<file path="src/rtl/freq_divider.sv">
// Programmable square-wave divider: PSI is high for 2^WIDTH-D cycles, then low for the
// same count. A new divisor is adopted only at the LOW->HIGH boundary of a period.
module freq_divider #(
    parameter int              WIDTH     = 8,
    parameter logic [WIDTH-1:0] RESET_DIV = 8'h7F
) (
    input  logic             clk,
    input  logic             rst,
    input  logic             en,
    input  logic [WIDTH-1:0] divIn,
    output logic             PSI,
    output logic             co,
    output logic             periodDone,
    output logic             busy,
    output logic [WIDTH-1:0] curDiv
);

    localparam logic [WIDTH-1:0] MAX = {WIDTH{1'b1}};

    typedef enum logic [1:0] {
        IDLE = 2'd0,
        HIGH = 2'd1,
        LOW  = 2'd2
    } state_t;

    state_t           state_q, state_d;
    logic [WIDTH-1:0] cnt_q, cnt_d;
    logic [WIDTH-1:0] cur_div_q, cur_div_d;
    logic             at_max;

    assign at_max = (cnt_q == MAX);

    always_ff @(posedge clk) begin
        if (rst) begin
            state_q   <= IDLE;
            cnt_q     <= '0;
            cur_div_q <= RESET_DIV;
        end else begin
            state_q   <= state_d;
            cnt_q     <= cnt_d;
            cur_div_q <= cur_div_d;
        end
    end

    always_comb begin
        state_d   = state_q;
        cnt_d     = cnt_q;
        cur_div_d = cur_div_q;
        case (state_q)
            IDLE: begin
                if (en) begin
                    cur_div_d = divIn;
                    cnt_d     = divIn;
                    state_d   = HIGH;
                end
            end
            HIGH: begin
                if (at_max) begin
                    // LOW reuses the divisor latched for this period
                    cnt_d   = cur_div_q;
                    state_d = LOW;
                end else begin
                    cnt_d = cnt_q + 1'b1;
                end
            end
            LOW: begin
                if (!at_max) begin
                    cnt_d = cnt_q + 1'b1;
                end else if (en) begin
                    cur_div_d = divIn;
                    cnt_d     = divIn;
                    state_d   = HIGH;
                end else begin
                    // counter parks at MAX while idle
                    state_d = IDLE;
                end
            end
            default: begin
                state_d = IDLE;
            end
        endcase
    end

    assign busy       = (state_q != IDLE);
    assign co         = busy & at_max;
    assign periodDone = co & (state_q == LOW);
    assign PSI        = (state_q == HIGH);
    assign curDiv     = cur_div_q;

endmodule

</file>
<file path="config.mk">
export PLATFORM = asap7
export DESIGN_NAME = freq_divider
export DESIGN_NICKNAME = d
export VERILOG_FILES = /design/src/rtl/freq_divider.sv
export SDC_FILE = /design/constraint.sdc
export NUM_CORES = 1
export LEC_CHECK = 0
export BUFFER_PORTS_ARGS = -buffer_cell BUFx3_ASAP7_75t_R
export CAP_MARGIN = 25
export CORE_MARGIN = 2.5
export CORE_UTILIZATION = 50
export CORNER = TC
export CTS_BUF_LIST = BUFx8_ASAP7_75t_R
export CTS_CLUSTER_SIZE = 40
export DETAILED_ROUTE_END_ITERATION = 7
export PLACE_DENSITY = 0.74
export REMOVE_ABC_BUFFERS = 1
export SLEW_MARGIN = 20
export SYNTH_ARGS = -nofsm -noshare
export SYNTH_HDL_FRONTEND = slang
export SYNTH_SLANG_ARGS = --single-unit
</file>
<file path="constraint.sdc">
# times in ps, capacitances in fF
create_clock -name clk -period 610 [get_ports clk]
set_input_delay 61 -clock clk [delete_from_list [all_inputs] [get_ports clk]]
set_output_delay 61 -clock clk [all_outputs]
set_load 1 [all_outputs]
</file>
### Yosys cells after proc, flatten, opt, wreduce, memory -nomap -nowiden

Cells that the tools add are included.

| storage, ports and cells | value |
|---|---|
| bits of input ports | 11 |
| logic and storage cells | 30 |
| bits in registers | 18 |
| output and inout port bits | 12 |

| operators by class | value |
|---|---|
| bitwise operators | 2 |
| reductions and logical operators | 6 |
| muxes and demuxes | 12 |
| add/subtract/negate cells | 1 |
| equality and inequality tests | 6 |

Operator list:

| cell | number |
|---|---|
| two-way mux 8 bit | 5 |
| one-hot mux 8 bit (3 select lines) | 1 |
| one-hot mux 8 bit (2 select lines) | 1 |
| adder 8 x 1 -> 8 bit, second input constant | 1 |
| == test 8 bit, second input constant | 1 |
| two-way mux 2 bit | 3 |
| one-hot mux 2 bit (3 select lines) | 1 |
| inequality test 2 bit, second input constant | 2 |
| nonzero test 2 bit | 2 |
| AND reduction 3 bit | 1 |
| nonzero test 3 bit | 1 |
| AND 1 bit | 2 |
| == test 2 x 1 -> 1 bit, second input constant | 1 |
| == test 2 bit, second input constant | 1 |
| logical NOT 2 bit | 1 |
| inequality test 2 x 1 -> 1 bit, second input constant | 1 |
| AND reduction 2 bit | 1 |
| two-way mux 1 bit | 1 |

### Logic depth before layout (Yosys ltp)

Gate-level depths: netlist of the first run.

| logic depth | value |
|---|---|
| depth after elaboration | 3 |
| mapped depth | 7 |
| depth with buffers taken out | 5 |

### Worst setup path after synthesis of the first run

No wires, ideal clock.

| path | value |
|---|---|
| path type | register to register |
| from | register cnt_q[1] |
| to | register cur_div_q[7] (netlist: curDiv[7]) |
| stages on the path, launching flop included | 7 |
| buffers on the path | 2 |
| period minus slack after synthesis | 276.6 ps |
| slack | 333.4 ps |
| library setup time | 20.2 ps |
| required time | 589.8 ps |
| arrival time | 256.4 ps |
| cell sequence | DFFHQNx1 > OR4x1 > BUFx6f > OA21x2 > BUFx2 > NOR2x1 > OA211x2 |

| on the way | value |
|---|---|
| cells in the longest elaborated chain, start to end | 3 |

Ends and longest elaborated chain:

| element | RTL line | source |
|---|---|---|
| from (decl) | 27 | `logic [WIDTH-1:0] cnt_q, cnt_d;` |
| from (signal assigned) | 40 | `cnt_q <= cnt_d;` |
| == test 8 bit | 31 | `assign at_max = (cnt_q == MAX);` |
| inequality test 2 bit (no line) | - |  |
| AND reduction 2 bit (no line) | - |  |
| to (signal assigned) | 41 | `cur_div_q <= cur_div_d;` |
| to (decl) | 28 | `logic [WIDTH-1:0] cur_div_q, cur_div_d;` |

Every way passes these cells.
A chain may end at the register's enable or synchronous reset.

### Final worst setup path of the first run

| path | value |
|---|---|
| from | register cnt_q[0] |
| to | output periodDone |

| on the way | value |
|---|---|
| cells in the longest elaborated chain, start to end | 3 |

Ends and longest elaborated chain:

| element | RTL line | source |
|---|---|---|
| == test 8 bit | 31 |  |
| AND 1 bit | 85 | `assign co = busy & at_max;` |
| AND 1 bit | 86 | `assign periodDone = co & (state_q == LOW);` |
| to (decl) | 13 | `output logic periodDone,` |

Every way passes these cells.

==> results of run 1 <==
-- final cells by class --
type                       count  area, um^2
fill                         196        14.6
inverter                      16       0.700
timing repair buffer          22        1.92
clock buffer                   3       0.525
tap                           44        1.28
multi-input combinational    107        12.0
sequential                    18        5.25
-- final timing paths --
path | start | endpoint | slack [ps] | depth (start not counted)
max | cnt_q[0] | periodDone | 261 | 4
max reg2reg | cnt_q[0] | cnt_q[4] | 310 | 4
min reg2reg | curDiv[2] | curDiv[2] | 77 | 2
min | rst | state_q[1] | 47 | 2
-- cell usage after synthesis --
| cell | instances |
|---|---|
| AND2x2 | 5 |
| AND3x1 | 1 |
| AND4x1 | 1 |
| AO21x1 | 4 |
| AO22x1 | 2 |
| AO32x1 | 1 |
| AOI211x1 | 2 |
| AOI21x1 | 1 |
| AOI221x1 | 5 |
| AOI22x1 | 1 |
| BUFx2 | 6 |
| BUFx3 | 2 |
| BUFx6f | 3 |
| DFFHQNx1 | 18 |
| INVx1 | 16 |
| NAND2x1 | 16 |
| NAND3x1 | 1 |
| NOR2x1 | 8 |
| NOR3x1 | 1 |
| OA211x2 | 4 |
| OA21x2 | 17 |
| OA221x2 | 2 |
| OA22x2 | 1 |
| OA33x2 | 1 |
| OAI21x1 | 5 |
| OR2x2 | 3 |
| OR3x1 | 6 |
| OR4x1 | 12 |
| OR4x2 | 1 |
| OR5x1 | 2 |
| XNOR2x2 | 3 |
| XOR2x2 | 1 |
-- where the power goes --
part | leakage, nW | switching (mW) | internal, mW | total (mW)
Combinational | 13.7 | 0.00896 | 0.0109 | 0.0199
Clock | 0.716 | 0.0117 | 0.0168 | 0.0285
Sequential | 4.01 | 0.00443 | 0.0385 | 0.0429
Total | 18.4 | 0.0251 | 0.0662 | 0.0913
-- routing by layer --
metal	vias up	track usage (%)
M3	94	7.84
M6	0	0
M5	0	1.26
M2	778	9.09
M7	-	0
M4	16	2.08
M1	575	-
-- state kept, by name (all words and copies together) (netlist names) --
signal,cells
state_q,2
curDiv,8
cnt_q,8
-- kinds of logic after synthesis --
group                  Yosys count  synth area share, %
AND/OR/NAND/NOR                 57                 28.5
AO/OA/AOI/OAI                   46                 31.2
buffers and inverters           27                 9.23
flip-flops                      18                 27.7
XOR/XNOR                         4                 3.38
-- layout by cell type (no fill, tap or decap) --
| cell | count |
|---|---|
| XOR2x2 | 1 |
| OR4x1 | 12 |
| NOR2x1 | 8 |
| AOI211x1 | 2 |
| NOR3x1 | 1 |
| AO21x1 | 4 |
| OA33x2 | 1 |
| AOI21x1 | 1 |
| AND4x1 | 1 |
| XNOR2x2 | 3 |
| AO22x1 | 2 |
| BUFx8 | 3 |
| DFFHQNx1 | 18 |
| INVx1 | 16 |
| NAND3x1 | 1 |
| BUFx3 | 22 |
| NAND2x1 | 16 |
| AND2x2 | 5 |
| OR2x2 | 3 |
| OAI21x1 | 5 |
| AOI221x1 | 5 |
| OA211x2 | 4 |
| AO32x1 | 1 |
| OR5x1 | 2 |
| OA22x2 | 1 |
| OR4x2 | 1 |
| OA221x2 | 2 |
| AOI22x1 | 1 |
| OA21x2 | 17 |
| OR3x1 | 6 |
| AND3x1 | 1 |
-- metrics by stage --
step           setup WS [ps]  hold slack, ps  util (%)  instance area, um^2
2_1_floorplan            324            55.7         -                 17.9
3_3_place_gp             315            76.2      58.2                 21.1
3_5_place_dp             312            76.2      58.2                 21.1
4_1_cts                  263            44.8      59.7                 21.6
5_1_grt                  255            46.9      59.7                 21.6
6_report                 261            46.9      59.7                 21.6
==> key figures, run 1 <==
Global route
  • First-pass GRT wire length: 674 um
  • Largest net degree at the start of global routing: 17
  • Grt ovf: 0
  • GRT Util Overall: roughly 4.2%
  • Vias in the first global route: 1353

Placed design
  • PortBufs: 22
  • RePlAce Congestion: between 0.4 and 0.5
  • HPWL Detailed: approximately 320 um
  • Placed Cells: ~210

Routing
  • Number of routed nets with antenna violations: 0
  • Initial DRC Count: 46
  • M4 routed WL: about 50 um
  • Drt pass-1 iters: 2
  • WL per Instance: about 2.0 um
  • Vias/cell: between 6 and 7
  • DR WL M3: slightly below 200 um
  • Routed WL: 421 um
  • M2 Wirelength: 157 um
  • Via Count: ~1500
  • Max layer used: M5
  • DRC Markers: 0

Clock tree
  • CTS tree: built
  • TritonCTS Buffers: 3
  • Clock latency on the worst-skew pair: 44 ps
  • Clk buf depth: 2
  • PostCTS Resize Cnt: 0
  • H-tree depth: 1
  • CTS Hold Bufs: 0
  • Clk sink count: 18
  • Clk slew on worst S/H paths: around 14 ps
  • Post-CTS Setup Bufs: 0
  • CTS root buf: BUFx8

Timing
  • Minimum clock period after layout: about 350 ps
  • Worst rel slew slack: about two thirds
  • Setup_tns: 0 ps
  • Final Setup Violations: 0
  • Final period utilization: between 50% and 60%
  • Final Hold Viols: 0
  • Final Max Slew Viols: 0
  • Fmax: approximately 2900 MHz
  • Clk_skew: around 1.3 ps
  • Measured slew at the worst slew-check pin: approximately 100 ps
  • RSZ-0062 raised after global routing: false

Yosys
  • Cell type with the largest total area after synthesis: DFFHQNx1
  • Yosys cell types: 32
  • Top cells by area, synth: DFFHQNx1 28%, OA21x2 9.2%, NAND2x1 7.4%, OR4x1 6.5%, AOI221x1 5.4%
  • Synthesis Warnings: 1
  • Mapped Area: 19.0 um^2
  • Synth Area per Inst: 0.125 um^2
  • Yosys top cell area share: about 28%
  • Seq cells post-synth: 18
  • Post-synthesis cell count: about 150
  • Seq/Total Area, Yosys: between 20 and 30%

Floorplanning
  • Die X-Extent: between 10 and 15 um
  • Initial Util: between 50% and 60%
  • IO Count: 23
  • Core region area: around 36 um^2
  • Die Ht: between 10 and 15 um
  • Die area: roughly 120 um^2
  • Row Count: 22

Finish
  • Ratio of cells with drive above 1 in the final layout: approximately 38%
  • Nets: around 180
  • Synth-to-Final Area Change: 14.2%
  • ANT cells: 0
  • Cell Count, Final, Fillers Out: 210

Run status
  • Status: finished clean

Setup path
  • Critical path class: register to primary output
  • Crit-path cells: OR4x1, OR4x1, INVx1, BUFx3
  • CP Data Required Time: roughly 550 ps
  • Peak fanout along the critical path: 11
  • Startpoint Class: register
  • CP most frequent cell: OR4x1
  • CP top delay family: simple AND/OR/NAND/NOR gates
  • Max incr delay on CP: a little under 80 ps
  • Critical-path top delay cell: OR4x1
  • Worst path bufs/invs: 2
  • Crit end category: primary output
  • WP data arrival: about 290 ps

Hold path
  • Min-Delay Path Class: primary input to register

Run
  • Maxcap violations: 0

Pwr
  • Pwr Density: roughly 4200 mW/mm^2
  • Lkg Pwr: around 18 nW
  • Power Total: about 0.091 mW
  • Maximum vdd ir drop: roughly 1300 uV
No activity file was read; power rests on OpenSTA's default activity.
==> run 2, diff against run 1 <==
--- a/config.mk
+++ b/config.mk
@@ -5,6 +5,7 @@
 export SDC_FILE = /design/constraint.sdc
 export NUM_CORES = 1
 export LEC_CHECK = 0
+export ABC_AREA = 1
 export BUFFER_PORTS_ARGS = -buffer_cell BUFx3_ASAP7_75t_R
 export CAP_MARGIN = 25
 export CORE_MARGIN = 2.5
@@ -13,7 +14,7 @@
 export CTS_BUF_LIST = BUFx8_ASAP7_75t_R
 export CTS_CLUSTER_SIZE = 40
 export DETAILED_ROUTE_END_ITERATION = 7
-export PLACE_DENSITY = 0.74
+export PLACE_DENSITY = 0.76
 export REMOVE_ABC_BUFFERS = 1
 export SLEW_MARGIN = 20
 export SYNTH_ARGS = -nofsm -noshare
==> constraint.sdc (replaced) <==
# times in ps, capacitances in fF
create_clock -name clk -period 283 [get_ports clk]
set_input_delay 28.3 -clock clk [delete_from_list [all_inputs] [get_ports clk]]
set_output_delay 28.3 -clock clk [all_outputs]
set_load 1 [all_outputs]
==> run 2 against run 1 <==
- die area increased by 3.8%
- synthesized area up 6.8%
- setup slack got worse by 260 ps
- combinational power grew to 3.1 times the previous value
- worst hold slack worse by 42 ps
- clock skew up 0.46 ps
- critical path type unchanged
- critical endpoint unchanged
- highest routed layer unchanged
==> key figures, run 2 <==
Run status
  • Status: finished clean (unchanged)

Global route
  • Grt ovf: 0 (unchanged)
  • First-pass GRT wire length: 709 um (was 674 um)
  • Vias in the first global route: 1488 (was 1353)
  • GRT Util Overall: 4.30% (was 4.17%)
  • Largest net degree at the start of global routing: 18 (was 17)

Placed design
  • HPWL Detailed: 349 um (was 318 um)
  • PortBufs: 22 (unchanged)
  • DP Worst Slack: 24.6 ps (was 312 ps)
  • Cell area after placement: 23.6 um^2 (was 21.1 um^2)
  • RePlAce Congestion: 0.502 (was 0.475)
  • Placed Cells: 242 (was 207)

Clock tree
  • CTS root buf: BUFx8 (unchanged)
  • Clk sink count: 18 (unchanged)
  • Clk slew on worst S/H paths: 15 ps (was 14 ps)
  • CTS tree: built (unchanged)
  • H-tree depth: 1 (unchanged)
  • Clk buf depth: 2 (unchanged)
  • Clock latency on the worst-skew pair: 45 ps (was 44 ps)
  • PostCTS Resize Cnt: 0 (unchanged)
  • CTS Hold Bufs: 0 (unchanged)
  • TritonCTS Buffers: 3 (unchanged)

Yosys
  • Count leader, synth: NAND2x1 (was DFFHQNx1)
  • Seq/Total Area, Yosys: 25.9% (was 27.7%)
  • Cell type with the largest total area after synthesis: DFFHQNx1 (unchanged)
  • Post-synthesis cell count: 174 (was 152)
  • Post-synth ARST share: 0% (unchanged)
  • Synthesis Warnings: 1 (unchanged)
  • Seq cells post-synth: 18 (unchanged)
  • Top cells by area, synth: DFFHQNx1 26%, NAND2x1 10%, NOR2x1 9.5%, AOI21x1 9.2%, OAI21x1 5.8% (was DFFHQNx1 28%, OA21x2 9.2%, NAND2x1 7.4%, OR4x1 6.5%, AOI221x1 5.4%)
  • Mapped Area: 20.3 um^2 (was 19.0 um^2)
  • Yosys top cell area share: 25.9% (was 27.7%)
  • Ys flop type: DFFHQNx1 (unchanged)
  • Synth Area per Inst: 0.116 um^2 (was 0.125 um^2)
  • Commonest cells in the netlist: 24 x NAND2x1, 22 x INVx1, 22 x NOR2x1 (was 18 x DFFHQNx1, 17 x OA21x2, 16 x INVx1, 16 x NAND2x1, 12 x OR4x1)
  • Yosys cell types: 23 (was 32)

Setup path
  • FF-to-FF setup slack: 15 ps (was 310 ps)
  • RR Startpoint: cnt_q[5] (was cnt_q[0])
  • Crit end category: primary output (unchanged)
  • Worst r2r path cells: 7 (was 4)
  • Startpoint Class: register (unchanged)
  • Peak fanout along the critical path: 8 (was 11)
  • CP Data Required Time: 255 ps (was 549 ps)
  • WP data arrival: 250 ps (was 288 ps)
  • Worst R2R End: curDiv[3] (was cnt_q[4])
  • Critical path class: register to primary output (unchanged)

Timing
  • Final Hold Viols: 0 (unchanged)
  • Worst setup slack after layout: 4.27 ps (was 261 ps)
  • Final period utilization: just under 100%
  • Final Setup Violations: 0 (unchanged)
  • Minimum clock period after layout: 279 ps
  • Final Max Slew Viols: 0 (unchanged)
  • Measured slew at the worst slew-check pin: 105 ps (about the same)
  • Fmax: 3590 MHz
  • Worst rel slew slack: 67.3% (was 67.2%)
  • Clk_skew: 1.72 ps (was 1.26 ps)

Routing
  • M4 routed WL: 46 um (was 50 um)
  • Vias/cell: 5.94 (was 6.97)
  • DR WL M3: 211 um (was 195 um)
  • Routed WL: 437 um (was 421 um)
  • WL per Instance: 1.71 um (was 2.00 um)
  • Drt pass-1 iters: 3 (was 2)
  • Initial DRC Count: 11 (was 46)
  • Number of routed nets with antenna violations: 0 (unchanged)
  • Via Count: 1515 (was 1463)
  • DRC Markers: 0 (unchanged)
  • M2 Wirelength: 157 um (unchanged)

Floorplanning
  • Die area: 129 um^2 (was 124 um^2)
  • Core region area: 37.5 um^2 (was 36.2 um^2)
  • Initial Util: 54.0% (was 52.3%)
  • Row Count: 22 (unchanged)
  • Die Ht: 11.4 um (was 11.2 um)
  • IO Count: 23 (unchanged)
  • Die X-Extent: 11.4 um (was 11.2 um)

Pwr
  • Pwr Density: 8930 mW/mm^2 (was 4220 mW/mm^2)
  • Power Total: 0.224 mW (was 0.0913 mW)
  • Maximum vdd ir drop: 3300 uV (was 1340 uV)
  • Lkg Pwr: 22.2 nW (was 18.4 nW)

Hold path
  • Hold Path End: state_q[0] (was state_q[1])
  • HP Start: rst (unchanged)
  • Min-Delay Path Class: primary input to register (unchanged)
  • Hold depth: 2 (unchanged)

Finish
  • Most common cell after layout, fill and taps aside: BUFx3 (unchanged)
  • Synth-to-Final Area Change: 23.7% (was 14.2%)
  • Cell Count, Final, Fillers Out: 255 (was 210)
  • Ratio of cells with drive above 1 in the final layout: 32.2% (was 38.0%)
  • Nets: 223 (was 179)
  • ANT cells: 0 (unchanged)
  • Final instance area: 25.0 um^2 (was 21.6 um^2)
  • Final core occ: 66.7% (was 59.7%)
  • Most frequent cells in the layout: 38 x BUFx3, 24 x NAND2x1, 22 x INVx1, 22 x NOR2x1, 18 x DFFHQNx1 (was 22 x BUFx3, 18 x DFFHQNx1, 17 x OA21x2, 16 x INVx1, 16 x NAND2x1)
  • # fillers: 207 (was 196)

Run
  • Maxcap violations: 0 (unchanged)
## run 2: changes by cell type after synthesis, moves of 8 or more
cell,delta
OA21x2,-10
AO21x1,+9
NAND2x1,+8
NOR2x1,+14
AOI21x1,+15
OR4x1,-12
## run 2: what timing repair did
| item | CTS | global route |
|---|---|---|
| pin swaps | 1 | 2 |
| setup buffers | 2 | 7 |
| endpoints found under the setup margin | 1 | 2 |
## run 2: worst max-delay path by stage
stage          slack [ps]          to  cells past startpoint  startpoint
6_report                4  periodDone                      6    cnt_q[5]
5_1_grt                -3  periodDone                      6    cnt_q[5]
3_5_place_dp           25    cnt_q[4]                      7    cnt_q[5]
3_3_place_gp           25    cnt_q[4]                      7    cnt_q[5]
2_1_floorplan          28    cnt_q[7]                      6  state_q[1]
4_1_cts               0.9  periodDone                      6    cnt_q[3]
## run 2: final cells by class
class	instances	area, um^2	share of cell area, %
flip-flops and latches	18	5.25	21.0
well taps	44	1.28	5.12
inverters	23	1.02	4.07
repair buffers	38	3.32	13.3
clock buffers	4	0.700	2.79
multi-input cells	128	13.5	53.8
## run 2: per-layer routing
| layer | GRT usage, % | vias to the layer above | part of all wire [%] |
|---|---|---|---|
| M7 | 0 | - | 0 |
| M6 | 0 | 0 | 0 |
| M5 | 1.62 | 0 | 4.8 |
| M4 | 1.84 | 17 | 11 |
| M3 | 8.44 | 81 | 48 |
| M2 | 8.96 | 785 | 36 |
| M1 | - | 632 | - |
## run 2: kinds of logic after synthesis
kind of cell              Yosys count  synth area share, %
AOI/OAI and AO/OA                  47                 24.8
and+or+nand+nor                    76                 37.7
DFF                                18                 25.9
buffers and inverters              28                 7.56
xor gates and xnor gates            5                 3.96
## run 2: power by group
part | switching (mW) | internal (mW) | leakage (nW) | total [mW]
clock network | 0.0271 | 0.0479 | 0.955 | 0.0749
logic | 0.0321 | 0.0288 | 17.2 | 0.0609
registers | 0.00529 | 0.0826 | 4.03 | 0.0879
## run 2: worst max-delay path, cell delays in order, from the launching register on
cell	delay (ps)
DFFHQNx1	65
NOR2x1	30
NAND2x1	30
NOR2x2	29
NAND2x2	21
INVx1	10
BUFx3	18
## run 2: metrics by stage
stage          hold slack (ps)  setup TNS [ps]
2_1_floorplan             23.0               0
3_3_place_gp              53.0               0
3_5_place_dp              53.4               0
4_1_cts                   4.39               0
5_1_grt                   5.50           -2.97
6_report                  4.56               0
==> run 3, diff against run 2 <==
--- a/config.mk
+++ b/config.mk
@@ -8,13 +8,15 @@
 export ABC_AREA = 1
 export BUFFER_PORTS_ARGS = -buffer_cell BUFx3_ASAP7_75t_R
 export CAP_MARGIN = 25
+export CELL_PAD_IN_SITES_DETAIL_PLACEMENT = 1
+export CELL_PAD_IN_SITES_GLOBAL_PLACEMENT = 1
 export CORE_MARGIN = 2.5
-export CORE_UTILIZATION = 50
+export CORE_UTILIZATION = 41
 export CORNER = TC
 export CTS_BUF_LIST = BUFx8_ASAP7_75t_R
 export CTS_CLUSTER_SIZE = 40
 export DETAILED_ROUTE_END_ITERATION = 7
-export PLACE_DENSITY = 0.76
+export PLACE_DENSITY = 0.8
 export REMOVE_ABC_BUFFERS = 1
 export SLEW_MARGIN = 20
 export SYNTH_ARGS = -nofsm -noshare
==> run 3 against run 2 <==
- clock-buffer cell count decreased by 1
- power decreased by 6.3%
- first-iteration DRC count increased by 100%
- die area increased by 12%
- highest routed layer unchanged
- final cell count increased by 0.78%
- clock skew about the same
- sequential power increased by 0.6%
- flip-flop and latch count unchanged
- setup slack improved by 3.7 ps
- critical path type unchanged
- routed wire length increased by 14%
==> key figures, run 3 (synthesis gave the netlist of run 2 again) <==
Setup path
  • Peak fanout along the critical path: 8 (unchanged)
  • CP Data Required Time: 255 ps (about the same)
  • Startpoint Class: register (unchanged)
  • WP data arrival: 247 ps (was 250 ps)
  • Crit end category: primary output (unchanged)
  • Critical path class: register to primary output (unchanged)

Timing
  • Final Hold Viols: 0 (unchanged)
  • Final period utilization: 97.2% (was 98.5%)
  • Final Max Slew Viols: 0 (unchanged)
  • Measured slew at the worst slew-check pin: 112 ps (was 105 ps)
  • RSZ-0062 raised after global routing: false
  • Fmax: 3640 MHz (was 3590 MHz)
  • Clk_skew: 1.72 ps (about the same)
  • Worst rel slew slack: 64.9% (was 67.3%)
  • Final Setup Violations: 0 (unchanged)
  • Minimum clock period after layout: 275 ps (was 279 ps)
  • Setup_tns: 0 ps (unchanged)

Floorplanning
  • IO Count: 23 (unchanged)
  • Die X-Extent: 12.0 um (was 11.4 um)
  • Core region area: 47.0 um^2 (was 37.5 um^2)
  • Die area: 145 um^2 (was 129 um^2)
  • Row Count: 25 (was 22)
  • Initial Util: 43.1% (was 54.0%)
  • Die Ht: 12.0 um (was 11.4 um)

Routing
  • DRC Markers: 0 (unchanged)
  • Initial DRC Count: 22 (was 11)
  • Via Count: 1582 (was 1515)
  • Routed WL: 497 um (was 437 um)
  • Vias/cell: 6.16 (was 5.94)
  • Number of routed nets with antenna violations: 0 (unchanged)
  • WL per Instance: 1.93 um (was 1.71 um)
  • Drt pass-1 iters: 2 (was 3)

Pwr
  • Power Total: 0.210 mW (was 0.224 mW)
  • Pwr Density: 8450 mW/mm^2 (was 8930 mW/mm^2)
  • Maximum vdd ir drop: 2020 uV (was 3300 uV)
  • Lkg Pwr: 21.5 nW (was 22.2 nW)

Finish
  • ANT cells: 0 (unchanged)
  • Nets: 220 (was 223)
  • Synth-to-Final Area Change: 22.5% (was 23.7%)
  • Final instance area: 24.8 um^2 (was 25.0 um^2)
  • Most frequent cells in the layout: 35 x BUFx3, 24 x NAND2x1, 22 x INVx1, 22 x NOR2x1, 17 x DFFHQNx1 (was 38 x BUFx3, 24 x NAND2x1, 22 x INVx1, 22 x NOR2x1, 18 x DFFHQNx1)
  • Ratio of cells with drive above 1 in the final layout: 31.4% (was 32.2%)
  • # fillers: 359 (was 207)
  • Most common cell after layout, fill and taps aside: BUFx3 (unchanged)

Placed design
  • RePlAce Congestion: 0.511 (was 0.502)
  • Cell area after placement: 23.7 um^2 (was 23.6 um^2)
  • HPWL Detailed: 396 um (was 349 um)
  • PortBufs: 22 (unchanged)

Global route
  • Busiest layer in global routing: M3 (was M2)
  • Grt ovf: 0 (unchanged)
  • Vias in the first global route: 1537 (was 1488)
  • First-pass GRT wire length: 780 um (was 709 um)
  • M4 Usage GRT: 1.27% (was 1.84%)
  • M2 usage: 8.05% (was 8.96%)
  • M3 Usage GRT: 8.57% (was 8.44%)
  • Largest net degree at the start of global routing: 18 (unchanged)
  • GRT Util Overall: 4.15% (was 4.30%)

Clock tree
  • Clock latency on the worst-skew pair: 45 ps (about the same)
  • Clk buf depth: 2 (unchanged)
  • TritonCTS Buffers: 3 (unchanged)
  • Clk slew on worst S/H paths: 15 ps (about the same)
  • CTS root buf: BUFx8 (unchanged)
  • CTS tree: built (unchanged)
  • H-tree depth: 1 (unchanged)
  • Clk sink count: 18 (unchanged)
  • CTS Hold Bufs: 0 (unchanged)

Hold path
  • Min-Delay Path Class: primary input to register (unchanged)

Run
  • Maxcap violations: 0 (unchanged)

Run status
  • Status: finished clean (unchanged)
[run 3: per-stage QoR]
stage          setup slack, ps  instances  utilization [%]  hold slack (ps)
3_5_place_dp              24.4        248             50.5             55.1
6_report                  8.01        257             52.7             7.08
5_1_grt                   2.50        257             52.7             7.97
4_1_cts                  0.235        252             51.8             6.68
3_3_place_gp              23.7        248             50.5             54.8
2_1_floorplan             27.9        169                -             23.0
[run 3: worst max-delay path, stage by stage, from the launching register on]
cell,delay (ps)
DFFHQNx1,66
NOR2x1,29
NAND2x1,28
NOR2x2,28
NAND2x2,21
INVx1,10
BUFx3,18
[run 3: final timing paths]
| path | endpoint | cells after the start | slack (ps) | startpoint |
|---|---|---|---|---|
| max | periodDone | 6 | 8 | cnt_q[5] |
| max reg2reg | curDiv[0] | 7 | 16 | cnt_q[5] |
| min reg2reg | curDiv[7] | 2 | 67 | curDiv[7] |
| min | cnt_q[0] | 2 | 7 | rst |
[run 3: layout make-up]
type                       count  area, um^2  area share (%)
timing repair buffer          35        3.06            12.3
inverter                      23        1.02            4.12
multi-input combinational    128        13.5            54.3
sequential                    18        5.26            21.2
clock buffer                   3       0.525            2.12
tap                           50        1.46            5.88
[run 3: layer usage]
metal,up-vias,wire [um]
M1,625,-
M2,868,179
M3,65,249
M4,24,37
M5,0,31
M6,0,0
M7,-,0
[run 3: repair_timing]
item,in CTS,in global routing
setup buffers,1,5
setup endpoints to repair,1,2
pin swaps,1,1
resized for setup,1,0
[run 3: power by group]
group	switching [mW]	leakage [nW]	internal (mW)
Combinational	0.0323	16.7	0.0278
Sequential	0.00554	4.08	0.0829
Clock	0.0250	0.716	0.0361
